### src/rtl/axil_avalon_rw_scheduler.sv
// AXI4-Lite to Avalon-MM bridge: serialises reads and writes onto one Avalon master
// port with round-robin arbitration, address-window decode and a waitrequest timeout.
module axil_avalon_rw_scheduler #(
  parameter logic [31:0] C_BASEADDR = 32'h0000_0000,
  parameter logic [31:0] C_HIGHADDR = 32'h0000_FFFF,
  parameter int unsigned C_TIMEOUT  = 256
) (
  input  logic        ACLK,
  input  logic        ARESETN,
  input  logic [31:0] S_AXI_AWADDR,
  input  logic        S_AXI_AWVALID,
  output logic        S_AXI_AWREADY,
  input  logic [31:0] S_AXI_WDATA,
  input  logic [3:0]  S_AXI_WSTRB,
  input  logic        S_AXI_WVALID,
  output logic        S_AXI_WREADY,
  output logic [1:0]  S_AXI_BRESP,
  output logic        S_AXI_BVALID,
  input  logic        S_AXI_BREADY,
  input  logic [31:0] S_AXI_ARADDR,
  input  logic        S_AXI_ARVALID,
  output logic        S_AXI_ARREADY,
  output logic [31:0] S_AXI_RDATA,
  output logic [1:0]  S_AXI_RRESP,
  output logic        S_AXI_RVALID,
  input  logic        S_AXI_RREADY,
  output logic [31:0] oAvsPcpAddress,
  output logic [3:0]  oAvsPcpByteenable,
  output logic        oAvsPcpRead,
  output logic        oAvsPcpWrite,
  output logic [31:0] oAvsPcpWritedata,
  input  logic [31:0] iAvsPcpReaddata,
  input  logic        iAvsPcpWaitrequest
);
  localparam int unsigned CNT_W = $clog2(C_TIMEOUT);
  localparam logic [1:0] RESP_OKAY   = 2'b00;
  localparam logic [1:0] RESP_SLVERR = 2'b10;
  localparam logic [1:0] RESP_DECERR = 2'b11;

  typedef enum logic [2:0] {IDLE, WR_ACC, RD_ACC, WR_RESP, RD_RESP} state_t;

  state_t           state_q, state_d;
  logic             last_wr_q, last_wr_d;
  logic [31:0]      addr_q, addr_d;
  logic [31:0]      wdata_q, wdata_d;
  logic [31:0]      rdata_q, rdata_d;
  logic [3:0]       be_q, be_d;
  logic [1:0]       resp_q, resp_d;
  logic [CNT_W-1:0] wait_cnt_q, wait_cnt_d;
  logic             wr_pend, rd_pend, grant_wr, grant_rd;
  logic             aw_in_win, ar_in_win;

  // Offset-from-base compare covers both window bounds with one unsigned test.
  assign aw_in_win = (S_AXI_AWADDR - C_BASEADDR) <= (C_HIGHADDR - C_BASEADDR);
  assign ar_in_win = (S_AXI_ARADDR - C_BASEADDR) <= (C_HIGHADDR - C_BASEADDR);

  assign wr_pend  = S_AXI_AWVALID & S_AXI_WVALID;
  assign rd_pend  = S_AXI_ARVALID;
  assign grant_wr = ARESETN & (state_q == IDLE) & wr_pend & (~rd_pend | ~last_wr_q);
  assign grant_rd = ARESETN & (state_q == IDLE) & rd_pend & (~wr_pend | last_wr_q);

  assign S_AXI_AWREADY     = grant_wr;
  assign S_AXI_WREADY      = grant_wr;
  assign S_AXI_ARREADY     = grant_rd;
  assign S_AXI_BVALID      = (state_q == WR_RESP);
  assign S_AXI_RVALID      = (state_q == RD_RESP);
  assign S_AXI_BRESP       = resp_q;
  assign S_AXI_RRESP       = resp_q;
  assign S_AXI_RDATA       = rdata_q;
  assign oAvsPcpAddress    = addr_q;
  assign oAvsPcpByteenable = be_q;
  assign oAvsPcpWritedata  = wdata_q;
  assign oAvsPcpWrite      = (state_q == WR_ACC);
  assign oAvsPcpRead       = (state_q == RD_ACC);

  always_comb begin
    state_d    = state_q;
    last_wr_d  = last_wr_q;
    addr_d     = addr_q;
    wdata_d    = wdata_q;
    rdata_d    = rdata_q;
    be_d       = be_q;
    resp_d     = resp_q;
    wait_cnt_d = wait_cnt_q;
    case (state_q)
      IDLE: begin
        if (grant_wr) begin
          addr_d     = {S_AXI_AWADDR[31:2], 2'b00};
          wdata_d    = S_AXI_WDATA;
          be_d       = S_AXI_WSTRB;
          last_wr_d  = 1'b1;
          wait_cnt_d = '0;
          resp_d     = RESP_OKAY;
          if (!aw_in_win) begin
            resp_d  = RESP_DECERR;
            state_d = WR_RESP;
          end else if (S_AXI_WSTRB == 4'h0) begin
            state_d = WR_RESP;
          end else begin
            state_d = WR_ACC;
          end
        end else if (grant_rd) begin
          addr_d     = {S_AXI_ARADDR[31:2], 2'b00};
          be_d       = '1;
          last_wr_d  = 1'b0;
          wait_cnt_d = '0;
          rdata_d    = '0;
          resp_d     = RESP_OKAY;
          if (!ar_in_win) begin
            resp_d  = RESP_DECERR;
            state_d = RD_RESP;
          end else begin
            state_d = RD_ACC;
          end
        end
      end
      WR_ACC, RD_ACC: begin
        if (!iAvsPcpWaitrequest) begin
          resp_d  = RESP_OKAY;
          if (state_q == RD_ACC) rdata_d = iAvsPcpReaddata;
          state_d = (state_q == RD_ACC) ? RD_RESP : WR_RESP;
        end else if (wait_cnt_q == CNT_W'(C_TIMEOUT - 1)) begin
          resp_d  = RESP_SLVERR;
          rdata_d = '0;
          state_d = (state_q == RD_ACC) ? RD_RESP : WR_RESP;
        end else begin
          wait_cnt_d = wait_cnt_q + 1'b1;
        end
      end
      WR_RESP: if (S_AXI_BREADY) state_d = IDLE;
      RD_RESP: if (S_AXI_RREADY) state_d = IDLE;
      default: state_d = IDLE;
    endcase
  end

  always_ff @(posedge ACLK) begin
    if (!ARESETN) begin
      state_q    <= IDLE;
      last_wr_q  <= 1'b0;
      addr_q     <= '0;
      wdata_q    <= '0;
      rdata_q    <= '0;
      be_q       <= '0;
      resp_q     <= '0;
      wait_cnt_q <= '0;
    end else begin
      state_q    <= state_d;
      last_wr_q  <= last_wr_d;
      addr_q     <= addr_d;
      wdata_q    <= wdata_d;
      rdata_q    <= rdata_d;
      be_q       <= be_d;
      resp_q     <= resp_d;
      wait_cnt_q <= wait_cnt_d;
    end
  end
endmodule

### config.mk
export PLATFORM = asap7
export DESIGN_NAME = axil_avalon_rw_scheduler
export DESIGN_NICKNAME = d
export VERILOG_FILES = /design/src/rtl/axil_avalon_rw_scheduler.sv
export SDC_FILE = /design/constraint.sdc
export NUM_CORES = 1
export LEC_CHECK = 0
export ABC_CLOCK_PERIOD_IN_PS = 440
export BUFFER_PORTS_ARGS = -buffer_cell BUFx2_ASAP7_75t_R
export CORE_UTILIZATION = 46
export CORNER = WC
export CTS_CLUSTER_DIAMETER = 50
export DETAILED_ROUTE_END_ITERATION = 6
export HOLD_SLACK_MARGIN = 2.0
export PLACE_DENSITY_LB_ADDON = 0.2
export SLEW_MARGIN = 0
export SYNTH_ARGS = -nofsm -noshare
export SYNTH_HDL_FRONTEND = slang
export SYNTH_SLANG_ARGS = --single-unit
### constraint.sdc
# times in ps, capacitances in fF
create_clock -name ACLK -period 440 [get_ports ACLK]
set_clock_uncertainty 15 [all_clocks]
set_input_delay 66 -clock ACLK [delete_from_list [all_inputs] [get_ports ACLK]]
set_output_delay 66 -clock ACLK [all_outputs]
set_load 3 [all_outputs]
-- Word-level counts from Yosys, hierarchy flattened
Index checks and enable logic that the tools add are counted.
- register bits after elaboration: 114
- bits of input ports: 140
- output and inout bits: 111
- add/subtract/negate cells: 1
- magnitude comparators: 2
- equal/unequal tests: 14
- mux-type cells: 35
- bitwise gates (word level): 11
- reduce and logical (&&, ||, !) cells: 11
- operator list (kind ; count):
    $mux W32 ; 7
    $le A32 B16 Y1 const B ; 2
    $pmux W32 S2 ; 1
    $mux W8 ; 4
    $mux W3 ; 8
    $mux W2 ; 8
    $pmux W8 S2 ; 1
    $pmux W3 S4 ; 1
    $ne A3 B3 Y1 const B ; 3
    $add A8 B1 Y8 const B ; 1
    $eq A8 B8 Y1 const B ; 1
    $mux W4 ; 2
    $ne A2 B2 Y1 const B ; 4
    $reduce_and A4 Y1 ; 2
    $and A1 B1 Y1 ; 6
    $eq A3 B2 Y1 const B ; 2
    $reduce_and A5 Y1 ; 1
    $logic_not A4 Y1 ; 1
    $ne A2 B1 Y1 const B ; 2
    $pmux W2 S2 ; 1
    $reduce_and A2 Y1 ; 2
    $reduce_bool A2 Y1 ; 2
    $eq A3 B1 Y1 const B ; 1
    $eq A3 B3 Y1 const B ; 1
    6 further kinds ; 10

-- Longest topological paths before layout
Gate-level depths: netlist (run 1).
- word-level depth: 7
- gate-level depth with buffers: 9
- mapped depth without buffers: 7

-- Worst setup path after synthesis (run 1)
Ideal clock, no wire load.
- path kind: flip-flop to output port
- from: register state_q[1]
- to: output S_AXI_WREADY
- arrival time: 394.8 ps
- slack: -35.8 ps
- cell stages (with the launch flop): 8
- buffers on the path: 4
- cells stage by stage: DFFHQNx1 > BUFx6f > AND4x2 > NAND2x1 > INVx2 > BUFx2 > BUFx2 > BUFx2
- cells in the longest elaborated chain, start to end: 4
- RTL lines (what ; line ; source):
    start, declared ; 42 ; state_t state_q, state_d;
    start signal, assigned ; 147 ; state_q <= state_d;
    $logic_not A3 Y1 ; 59 ; assign grant_wr = ARESETN & (state_q == IDLE) & wr_pend & (~rd_pend | ~last_wr_q);
    $and A1 B1 Y1 (3 in series) ; 59 ;
    end, declared ; 16 ; output logic S_AXI_WREADY,
Every way passes these cells.

-- Final worst setup path (run 1)
- from: register state_q[2]
- to: output S_AXI_ARREADY
- cells in the longest elaborated chain, start to end: 4
- RTL lines (what ; line ; source):
    $logic_not A3 Y1 ; 60 ; assign grant_rd = ARESETN & (state_q == IDLE) & rd_pend & (~wr_pend | last_wr_q);
    $and A1 B1 Y1 (3 in series) ; 60 ;
    end, declared ; 22 ; output logic S_AXI_ARREADY,
Every way passes these cells.

==> results.sh, run 1 <==
export IMPL_hold_class="primary input to flop"
export IMPL_first_pass_iters=3
export IMPL_viasPerCell=6.74
export IMPL_ir_worst_vdd_uv=2780
export IMPL_vias=7705
export IMPL_p_per_area_nw_per_um2=7750
export IMPL_io_buffers=244
export IMPL_final_max_slew_viol_count=0
export IMPL_worst_slack_ps=-11.5
export IMPL_utilization=0.634
export IMPL_slowest_stage="DFFHQNx1"
export IMPL_finalCritPeriodShare=1.03
export IMPL_violations="negative setup slack"
export IMPL_holdWs_ps=18.9
export IMPL_drc_errors=0
export IMPL_dominantRegCellSynth="DFFHQNx1"
export IMPL_core_area_um2=176
export IMPL_cts_root_buf="BUFx4"
export IMPL_yosysUniqueCellTypes=25
export IMPL_fin_crit_ps=452
export IMPL_dp_final_hpwl_mm=1.56
export IMPL_outcome="finished with violations"
export IMPL_path_buf_inv=2
export IMPL_synth_seq_area_share=0.395
export IMPL_cts_buffers=9
export IMPL_grt_max_degree=49
export IMPL_synthToLayoutAreaGrowth_pct=35.5
export IMPL_path_common_cell="BUFx6f"
export IMPL_grt_pass1_wl_mm=3.49
export IMPL_yosys_warnings=1
export IMPL_row_count=49
export IMPL_setup_viol=13
export IMPL_antenna_left=0
export IMPL_wl_m2_um=740
export IMPL_final_cells=1143
export IMPL_ios=251
export IMPL_dp_cells=1003
export IMPL_ys_seq_elements=112
export IMPL_nets=1180
export IMPL_synthArstFlopShare=0
export IMPL_die_h_um=15.4
export IMPL_wl_m3_mm=1.07
export IMPL_synth_area_um2=82.6
export IMPL_syn_inst=721
export IMPL_dieArea_um2=237
export IMPL_grt_ovfl_total=0
export IMPL_syn_area_per_cell_um2=0.115
export IMPL_clk_pin_slew_worst_paths_ps=53
export IMPL_wl_mm=2.20
export IMPL_start_util=0.468
export IMPL_layout_drive_gt1_share=0.531
export IMPL_criticalPathCategory="flop to primary output"
export IMPL_rsz0062_at_grt="yes"
export IMPL_leakagePower_nw=1600
export IMPL_critPathArrivalTime_ps=371
export IMPL_fmax_mhz=2210
export IMPL_crit_path_max_fanout=4
export IMPL_max_stage_delay_ps=100
export IMPL_grt_pass1_vias=7564
export IMPL_hold_viol=0
export IMPL_end_kind="primary output"
export IMPL_clockBufferDepth=2
export IMPL_worst_slew_pin_transition_ps=154
export IMPL_relSlewSlack=0.518
export IMPL_worstPathRequired_ps=359
export IMPL_cp_top_family="flip-flops"
export IMPL_antenna_cells=0
export IMPL_drv_cap=0
export IMPL_gp_congestion=0.580
export IMPL_final_cell_mix="BUFx2, AO21x1, INVx1"
export IMPL_clk_latency_ps=100
export IMPL_worst_setup_path_start_kind="flop"
export IMPL_drtIter0Drc=254
export IMPL_cts_tree="built"
export IMPL_die_w_um=15.4
export IMPL_clkSinkCount=112
export IMPL_final_common_cell="BUFx2"
export IMPL_htree_levels=3
export IMPL_wl_per_cell_um=1.93
export IMPL_crit_path_cell_trace="AND4x2 > OA211x2 > BUFx6f > BUFx6f"
export IMPL_dr_wl_m4_um=237
export IMPL_grt_total_usage=0.111
cell usage after synthesis (3+ instances only):
library cell | count | share of area
OR4x1 | 11 | 0.014
AO21x1 | 145 | 0.15
AND4x1 | 3 | 0.0037
OA21x2 | 13 | 0.016
OAI21x1 | 4 | 0.0056
DFFHQNx1 | 112 | 0.40
BUFx3 | 5 | 0.0053
OR3x1 | 9 | 0.0095
NOR2x1 | 8 | 0.0085
AND3x1 | 74 | 0.078
BUFx2 | 89 | 0.079
OA211x2 | 74 | 0.10
AND2x2 | 35 | 0.037
INVx1 | 116 | 0.061
NAND2x1 | 10 | 0.011
worst reg2reg max path, stage delays in order, from the launching register on:
cell	delay (ps)
DFFHQNx1	101
AND4x2	49
OA211x2	64
BUFx2	35
OAI21x1	41
BUFx3	52
OA211x2	43
AO21x1	24
cell families after synthesis:
group,Yosys count,share of synthesized area
xor gates and xnor gates,1,0.00194
DFF,112,0.395
and+or+nand+nor,156,0.170
other,1,0.000529
buffers and inverters,213,0.149
AOI/OAI and AO/OA,238,0.283
path summary, 6_finish.rpt:
path	startpoint	end	slack, ps	cells past startpoint
worst min-delay path	iAvsPcpReaddata[13]	S_AXI_RDATA[13]	19	4
worst min register to register	wait_cnt_q[7]	wait_cnt_q[7]	83	2
worst max register to register	state_q[2]	S_AXI_RDATA[6]	-1	7
worst max-delay path	state_q[2]	S_AXI_ARREADY	-12	4
metrics by stage:
step	setup TNS, ps	setup slack, ps	instance area (µm²)	total power [W]
after floorplan	-237	-6.06	82.7	0.000635
after global placement	0	16.5	99.3	0.000695
after global routing	-488	-27.1	112	0.000896
after CTS	-35.3	-17.6	110	0.000846
after detailed placement	0	13.7	99.3	0.000700
final	-22.8	-11.5	112	0.000868
repair_timing:
| action | 4_1_cts | 5_1_grt |
|---|---|---|
| hold buffers | 99 | 1 |
| gates resized for setup | 33 | 20 |
| endpoints found under the setup margin | 6 | 73 |
| cloned | 1 | 4 |
| endpoints found under the hold margin | 68 | 1 |
| setup buffers | 12 | 7 |
| pin swaps | 4 | 2 |
flip-flops by register name, indices dropped and copies added, names as in the netlist:
| name | cells |
|---|---|
| oAvsPcpAddress | 30 |
| state_q | 3 |
| S_AXI_BRESP | 2 |
| oAvsPcpWritedata | 32 |
| oAvsPcpByteenable | 4 |
| S_AXI_RDATA | 32 |
| last_wr_q | 1 |
| wait_cnt_q | 8 |
layout make-up:
| cell class | count | area (µm²) |
|---|---|---|
| multi-input combinational | 395 | 38.0 |
| inverter | 117 | 5.18 |
| sequential | 112 | 32.7 |
| fill | 944 | 64.5 |
| clock inverter | 6 | 0.846 |
| timing repair buffer | 403 | 31.3 |
| tie | 2 | 0.0875 |
| tap | 98 | 2.86 |
| clock buffer | 10 | 1.04 |
report_power, final:
part / leakage [nW] / switching [W] / internal (W) / total (W)
registers: 293 / 0.0000106 / 0.000298 / 0.000309
clock network: 27.6 / 0.0000842 / 0.0000401 / 0.000124
logic: 1270 / 0.000225 / 0.000208 / 0.000435
total: 1600 / 0.000320 / 0.000546 / 0.000868
metal layers:
| metal | track usage | share of wire | vias up |
|---|---|---|---|
| M7 | 0 | 0 | - |
| M6 | 0 | 0 | 0 |
| M5 | 0.0535 | 0.072 | 0 |
| M4 | 0.0453 | 0.11 | 164 |
| M3 | 0.224 | 0.48 | 555 |
| M2 | 0.217 | 0.34 | 3965 |
| M1 | - | - | 3021 |
Power figures use the tool's default switching activity.
==> run 2, diff against run 1 <==
--- a/config.mk
+++ b/config.mk
@@ -7,12 +7,13 @@
 export LEC_CHECK = 0
 export ABC_CLOCK_PERIOD_IN_PS = 440
 export BUFFER_PORTS_ARGS = -buffer_cell BUFx2_ASAP7_75t_R
-export CORE_UTILIZATION = 46
+export CORE_UTILIZATION = 47
 export CORNER = WC
+export CTS_BUF_LIST = BUFx2_ASAP7_75t_R BUFx4_ASAP7_75t_R BUFx8_ASAP7_75t_R
 export CTS_CLUSTER_DIAMETER = 50
 export DETAILED_ROUTE_END_ITERATION = 6
 export HOLD_SLACK_MARGIN = 2.0
-export PLACE_DENSITY_LB_ADDON = 0.2
+export PLACE_DENSITY = 0.89
 export SLEW_MARGIN = 0
 export SYNTH_ARGS = -nofsm -noshare
 export SYNTH_HDL_FRONTEND = slang
==> run 2 against run 1 <==
Net effect: the flow now finishes without violations; power shrank 1.8%; clock-buffer cell count up 1; first-iteration DRC count fell by 28%; flip-flop and latch count stayed put; largest cell class unchanged; largest power group unchanged.
==> results.sh, run 2 (same netlist as run 1, synthesis figures left out) <==
export IMPL_outcome="finished clean"
export IMPL_criticalPathCategory="flop to flop"
export IMPL_antenna_cells=0
export IMPL_nets=1166
export IMPL_relSlewSlack=0.365
export IMPL_holdWs_ps=22.4
export IMPL_reg2reg_to="S_AXI_RDATA[24]"
export IMPL_reg2reg_depth=8
export IMPL_clk_pin_slew_worst_paths_ps=48
export IMPL_tns_ps=0
export IMPL_hold_class="primary input to flop"
export IMPL_setup_viol=0
export IMPL_dr_wl_m4_um=344
export IMPL_htree_levels=3
export IMPL_final_cell_mix="BUFx2, AO21x1, INVx1"
export IMPL_cp_depth=8
export IMPL_die_h_um=15.3
export IMPL_ir_worst_vdd_uv=2700
export IMPL_cts_root_buf="BUFx4"
export IMPL_path_buf_inv=3
export IMPL_clk_latency_ps=98
export IMPL_p_per_area_nw_per_um2=7750
export IMPL_clkSinkCount=112
export IMPL_critPathArrivalTime_ps=522
export IMPL_grt_pass1_wl_mm=3.39
export IMPL_viasPerCell=6.79
export IMPL_fmax_mhz=2280
export IMPL_max_stage_delay_ps=90
export IMPL_crit_path_start="state_q[0]"
export IMPL_fin_crit_ps=440
export IMPL_grt_ovfl_total=0
export IMPL_start_util=0.482
export IMPL_leakagePower_nw=1550
export IMPL_hold_depth=4
export IMPL_pre_cts_slack_ps=20.8
export IMPL_ios=251
export IMPL_cp_top_family="compound AO/OA/AOI/OAI gates"
export IMPL_wl_m2_um=688
export IMPL_crit_path_cell_trace="BUFx3 > BUFx6f > XOR2x2 > AND2x2 > AO21x2 > BUFx10 > OA211x2 > AO21x1"
export IMPL_synthToLayoutAreaGrowth_pct=33.1
export IMPL_hold_viol=0
export IMPL_wl_mm=2.22
export IMPL_slowest_stage="DFFHQNx1"
export IMPL_die_w_um=15.3
export IMPL_r2r_setup_slack_ps=0.5
export IMPL_final_common_cell="BUFx2"
export IMPL_reg2reg_from="state_q[0]"
export IMPL_row_count=48
export IMPL_grt_total_usage=0.113
export IMPL_grt_max_degree=66
export IMPL_crit_path_max_fanout=16
export IMPL_worst_slack_ps=0.481
export IMPL_drc_errors=0
export IMPL_rsz0062_at_grt="yes"
export IMPL_finalCritPeriodShare=0.999
export IMPL_worst_setup_path_start_kind="flop"
export IMPL_end_kind="flop"
export IMPL_worstPathRequired_ps=523
export IMPL_cts_buffers=9
export IMPL_first_pass_iters=6
export IMPL_layout_drive_gt1_share=0.520
export IMPL_fillers=822
export IMPL_finalPower_w=0.000852
export IMPL_utilization=0.641
export IMPL_worst_slew_pin_transition_ps=203
export IMPL_dp_final_hpwl_mm=1.50
export IMPL_vias=7642
export IMPL_cts_tree="built"
export IMPL_io_buffers=244
export IMPL_wl_per_cell_um=1.97
export IMPL_grt_pass1_vias=7193
export IMPL_endpoint="S_AXI_RDATA[24]"
export IMPL_final_max_slew_viol_count=0
export IMPL_clockBufferDepth=2
export IMPL_drtIter0Drc=183
export IMPL_antenna_left=0
export IMPL_core_area_um2=171
export IMPL_dieArea_um2=233
export IMPL_wl_m3_mm=1.04
export IMPL_drv_cap=0
export IMPL_gp_congestion=0.580
## run 2: cell types whose count changed in the layout (fill, tap and decap cells not counted), moves of 2 or more
| cell | before | now |
|---|---|---|
| BUFx12f | 2 | 0 |
| BUFx3 | 14 | 8 |
| INVx6 | 3 | 1 |
| BUFx8 | 0 | 2 |
| BUFx6f | 12 | 10 |
| BUFx10 | 2 | 4 |
| BUFx2 | 369 | 363 |
| BUFx4f | 2 | 0 |
| AND3x4 | 2 | 0 |
| INVx1 | 114 | 116 |
## run 2: metal layers
layer,up-vias,share of wire,GRT usage
M1,2992,-,-
M3,692,0.47,0.221
M5,0,0.068,0.0493
M7,-,0,0
M4,160,0.15,0.0550
M2,3798,0.31,0.227
M6,0,0,0
## run 2: cell type report
cell class	instances	area, µm²	area share
multi-input combinational	395	37.7	0.343
sequential	112	32.7	0.297
timing repair buffer	389	29.9	0.272
inverter	117	5.15	0.0468
tap	96	2.80	0.0255
clock buffer	11	1.27	0.0115
clock inverter	4	0.350	0.00318
tie	2	0.0875	0.000796
## run 2: report_power, final
group / switching (W) / leakage [nW] / internal [W]
combinational: 0.000221 / 1230 / 0.000200
clock: 0.0000776 / 27.1 / 0.0000449
sequential: 0.0000102 / 293 / 0.000298
total: 0.000308 / 1550 / 0.000542
## run 2: worst min path at each step
stage	startpoint	endpoint	slack, ps
CTS	S_AXI_WDATA[15]	oAvsPcpWritedata[15]	2
detailed placement	wait_cnt_q[7]	wait_cnt_q[7]	82
finish	iAvsPcpReaddata[14]	S_AXI_RDATA[14]	22
global route	iAvsPcpReaddata[6]	S_AXI_RDATA[6]	15
floorplan	S_AXI_WDATA[0]	oAvsPcpWritedata[0]	64
global placement	wait_cnt_q[7]	wait_cnt_q[7]	82
## run 2: through the flow
stage,std cells,cell area (µm²)
floorplan,722,82.7
global placement,999,99.1
detailed placement,999,99.1
CTS,1120,109
global route,1126,110
finish,1126,110
## run 2: worst min-delay path, stage by stage
cell and delay, ps:
BUFx2 23, BUFx2 26, AND3x1 21, AO21x1 28
## run 2: timing repair
| item | in CTS | in global routing |
|---|---|---|
| cloned | 1 | 1 |
| endpoints found under the setup margin | 5 | 54 |
| pin swaps | 24 | 4 |
| endpoints found under the hold margin | 68 | 5 |
| setup buffers | 11 | 1 |
| hold buffers | 95 | 5 |
| gates resized for setup | 22 | 12 |
==> run 3, diff against run 2 <==
--- a/config.mk
+++ b/config.mk
@@ -5,15 +5,15 @@
 export SDC_FILE = /design/constraint.sdc
 export NUM_CORES = 1
 export LEC_CHECK = 0
-export ABC_CLOCK_PERIOD_IN_PS = 440
+export ABC_CLOCK_PERIOD_IN_PS = 560
 export BUFFER_PORTS_ARGS = -buffer_cell BUFx2_ASAP7_75t_R
-export CORE_UTILIZATION = 47
+export CORE_UTILIZATION = 55
 export CORNER = WC
 export CTS_BUF_LIST = BUFx2_ASAP7_75t_R BUFx4_ASAP7_75t_R BUFx8_ASAP7_75t_R
 export CTS_CLUSTER_DIAMETER = 50
 export DETAILED_ROUTE_END_ITERATION = 6
 export HOLD_SLACK_MARGIN = 2.0
-export PLACE_DENSITY = 0.89
+export PLACE_DENSITY = 0.95
 export SLEW_MARGIN = 0
 export SYNTH_ARGS = -nofsm -noshare
 export SYNTH_HDL_FRONTEND = slang
==> constraint.sdc (replaced) <==
# times in ps, capacitances in fF
create_clock -name ACLK -period 560 [get_ports ACLK]
set_clock_uncertainty 15 [all_clocks]
set_input_delay 84 -clock ACLK [delete_from_list [all_inputs] [get_ports ACLK]]
set_output_delay 84 -clock ACLK [all_outputs]
set_load 3 [all_outputs]
==> run 3 against run 2 <==
Net effect: setup slack better by 35 ps; via count shrank 6.8%; utilization up 4.2 points; sequential power shrank 21%; clock power fell by 23%; largest cell class unchanged.
==> results.sh, run 3 (same netlist as run 1, synthesis figures left out) <==
export IMPL_outcome="finished clean"
export IMPL_nets=1071
export IMPL_r2r_setup_slack_ps=56
export IMPL_ir_worst_vdd_uv=2230
export IMPL_slowest_stage="DFFHQNx1"
export IMPL_die_w_um=14.3
export IMPL_clk_pin_slew_worst_paths_ps=51
export IMPL_gp_congestion=0.585
export IMPL_final_common_cell="BUFx2"
export IMPL_worstPathRequired_ps=461
export IMPL_first_pass_iters=4
export IMPL_cts_tree="built"
export IMPL_ios=251
export IMPL_core_area_um2=148
export IMPL_antenna_left=0
export IMPL_hold_depth=3
export IMPL_crit_path_max_fanout=52
export IMPL_criticalPathCategory="flop to primary output"
export IMPL_layout_drive_gt1_share=0.467
export IMPL_final_max_slew_viol_count=0
export IMPL_fin_crit_ps=524
export IMPL_utilization=0.683
export IMPL_fin_area_um2=101
export IMPL_hold_end="S_AXI_RDATA[2]"
export IMPL_relSlewSlack=0.202
export IMPL_reg2reg_to="wait_cnt_q[2]"
export IMPL_vias=7122
export IMPL_min_delay_start="iAvsPcpReaddata[2]"
export IMPL_grt_pass1_wl_mm=3.15
export IMPL_reg2reg_from="state_q[1]"
export IMPL_clkSinkCount=112
export IMPL_finalPower_w=0.000632
export IMPL_grt_total_usage=0.117
export IMPL_viasPerCell=6.94
export IMPL_htree_levels=3
export IMPL_p_per_area_nw_per_um2=6240
export IMPL_end_kind="primary output"
export IMPL_clk_latency_ps=98
export IMPL_drtIter0Drc=255
export IMPL_tns_ps=0
export IMPL_rsz0062_at_grt="no"
export IMPL_finalCritPeriodShare=0.936
export IMPL_final_cell_mix="BUFx2, AO21x1, INVx1"
export IMPL_worst_setup_path_start_kind="flop"
export IMPL_hold_class="primary input to flop"
export IMPL_dpl_cell_area_um2=97.1
export IMPL_dieArea_um2=203
export IMPL_drv_cap=0
export IMPL_crit_path_cell_trace="AND4x2 > NAND2x1 > INVx6 > BUFx2"
export IMPL_synthToLayoutAreaGrowth_pct=22.6
export IMPL_grt_max_degree=110
export IMPL_fmax_mhz=1910
export IMPL_cts_buffers=9
export IMPL_wl_per_cell_um=1.97
export IMPL_clockBufferDepth=2
export IMPL_wl_m3_um=914
export IMPL_leakagePower_nw=1380
export IMPL_die_h_um=14.3
export IMPL_antenna_cells=0
export IMPL_grt_ovfl_total=0
export IMPL_dp_final_hpwl_mm=1.43
export IMPL_io_buffers=244
export IMPL_wl_mm=2.02
export IMPL_row_count=45
export IMPL_worst_slew_pin_transition_ps=255
export IMPL_max_stage_delay_ps=103
export IMPL_hold_viol=0
export IMPL_critPathArrivalTime_ps=425
export IMPL_setup_viol=0
export IMPL_grt_pass1_vias=6725
export IMPL_reg2reg_depth=7
export IMPL_start_util=0.557
export IMPL_cts_root_buf="BUFx4"
export IMPL_wl_m2_um=658
export IMPL_drc_errors=0
export IMPL_dr_wl_m4_um=285
## run 3: final cells by class
type / instances / area (µm²)
Tie cell: 2 / 0.0875
Sequential cell: 112 / 32.7
Clock inverter: 4 / 0.350
Timing Repair Buffer: 294 / 21.6
Multi-Input combinational cell: 395 / 37.6
Tap cell: 90 / 2.62
Clock buffer: 12 / 1.24
Inverter: 117 / 5.19
Fill cell: 778 / 46.9
## run 3: what timing repair did
item,4_1_cts,5_1_grt
endpoints found under the hold margin,32,0
setup buffers,0,4
hold buffers,32,0
endpoints found under the setup margin,2,2
gates resized for setup,2,1
## run 3: worst max-delay path, delay by kind of cell (launching register included)
kind | cells | cell delay [ps]
DFF | 1 | 103
and+or+nand+nor | 2 | 107
buffers and inverters | 2 | 112
## run 3: report_power, final
group / internal, W / switching [W] / total (W)
Sequential: 0.000234 / 0.00000853 / 0.000243
Clock: 0.0000333 / 0.0000611 / 0.0000944
Combinational: 0.000129 / 0.000164 / 0.000295
Total: 0.000397 / 0.000234 / 0.000632
## run 3: metal layers
layer | up-vias | track usage | part of all wire
M2 | 3571 | 0.236 | 0.33
M7 | - | 0 | 0
M6 | 0 | 0 | 0
M4 | 156 | 0.0593 | 0.14
M5 | 0 | 0.0634 | 0.078
M1 | 2803 | - | -
M3 | 592 | 0.220 | 0.45
## run 3: how the worst max path moves through the flow
stage | to | start | slack (ps) | cells past startpoint
2_1_floorplan | S_AXI_WREADY | state_q[1] | 66 | 7
3_3_place_gp | wait_cnt_q[2] | state_q[1] | 47 | 7
3_5_place_dp | wait_cnt_q[2] | state_q[1] | 42 | 7
4_1_cts | S_AXI_WREADY | state_q[1] | 8 | 4
5_1_grt | S_AXI_WREADY | state_q[1] | 17 | 4
6_report | S_AXI_WREADY | state_q[1] | 36 | 4
## run 3: through the flow
step / setup slack (ps) / std cells / hold slack [ps]
after floorplan: 66.2 / 722 / 78.3
after global placement: 47.5 / 974 / 82.1
after detailed placement: 42.2 / 974 / 83.8
after CTS: 8.41 / 1022 / 11.6
after global routing: 17.0 / 1026 / 6.28
final: 35.8 / 1026 / 12.8
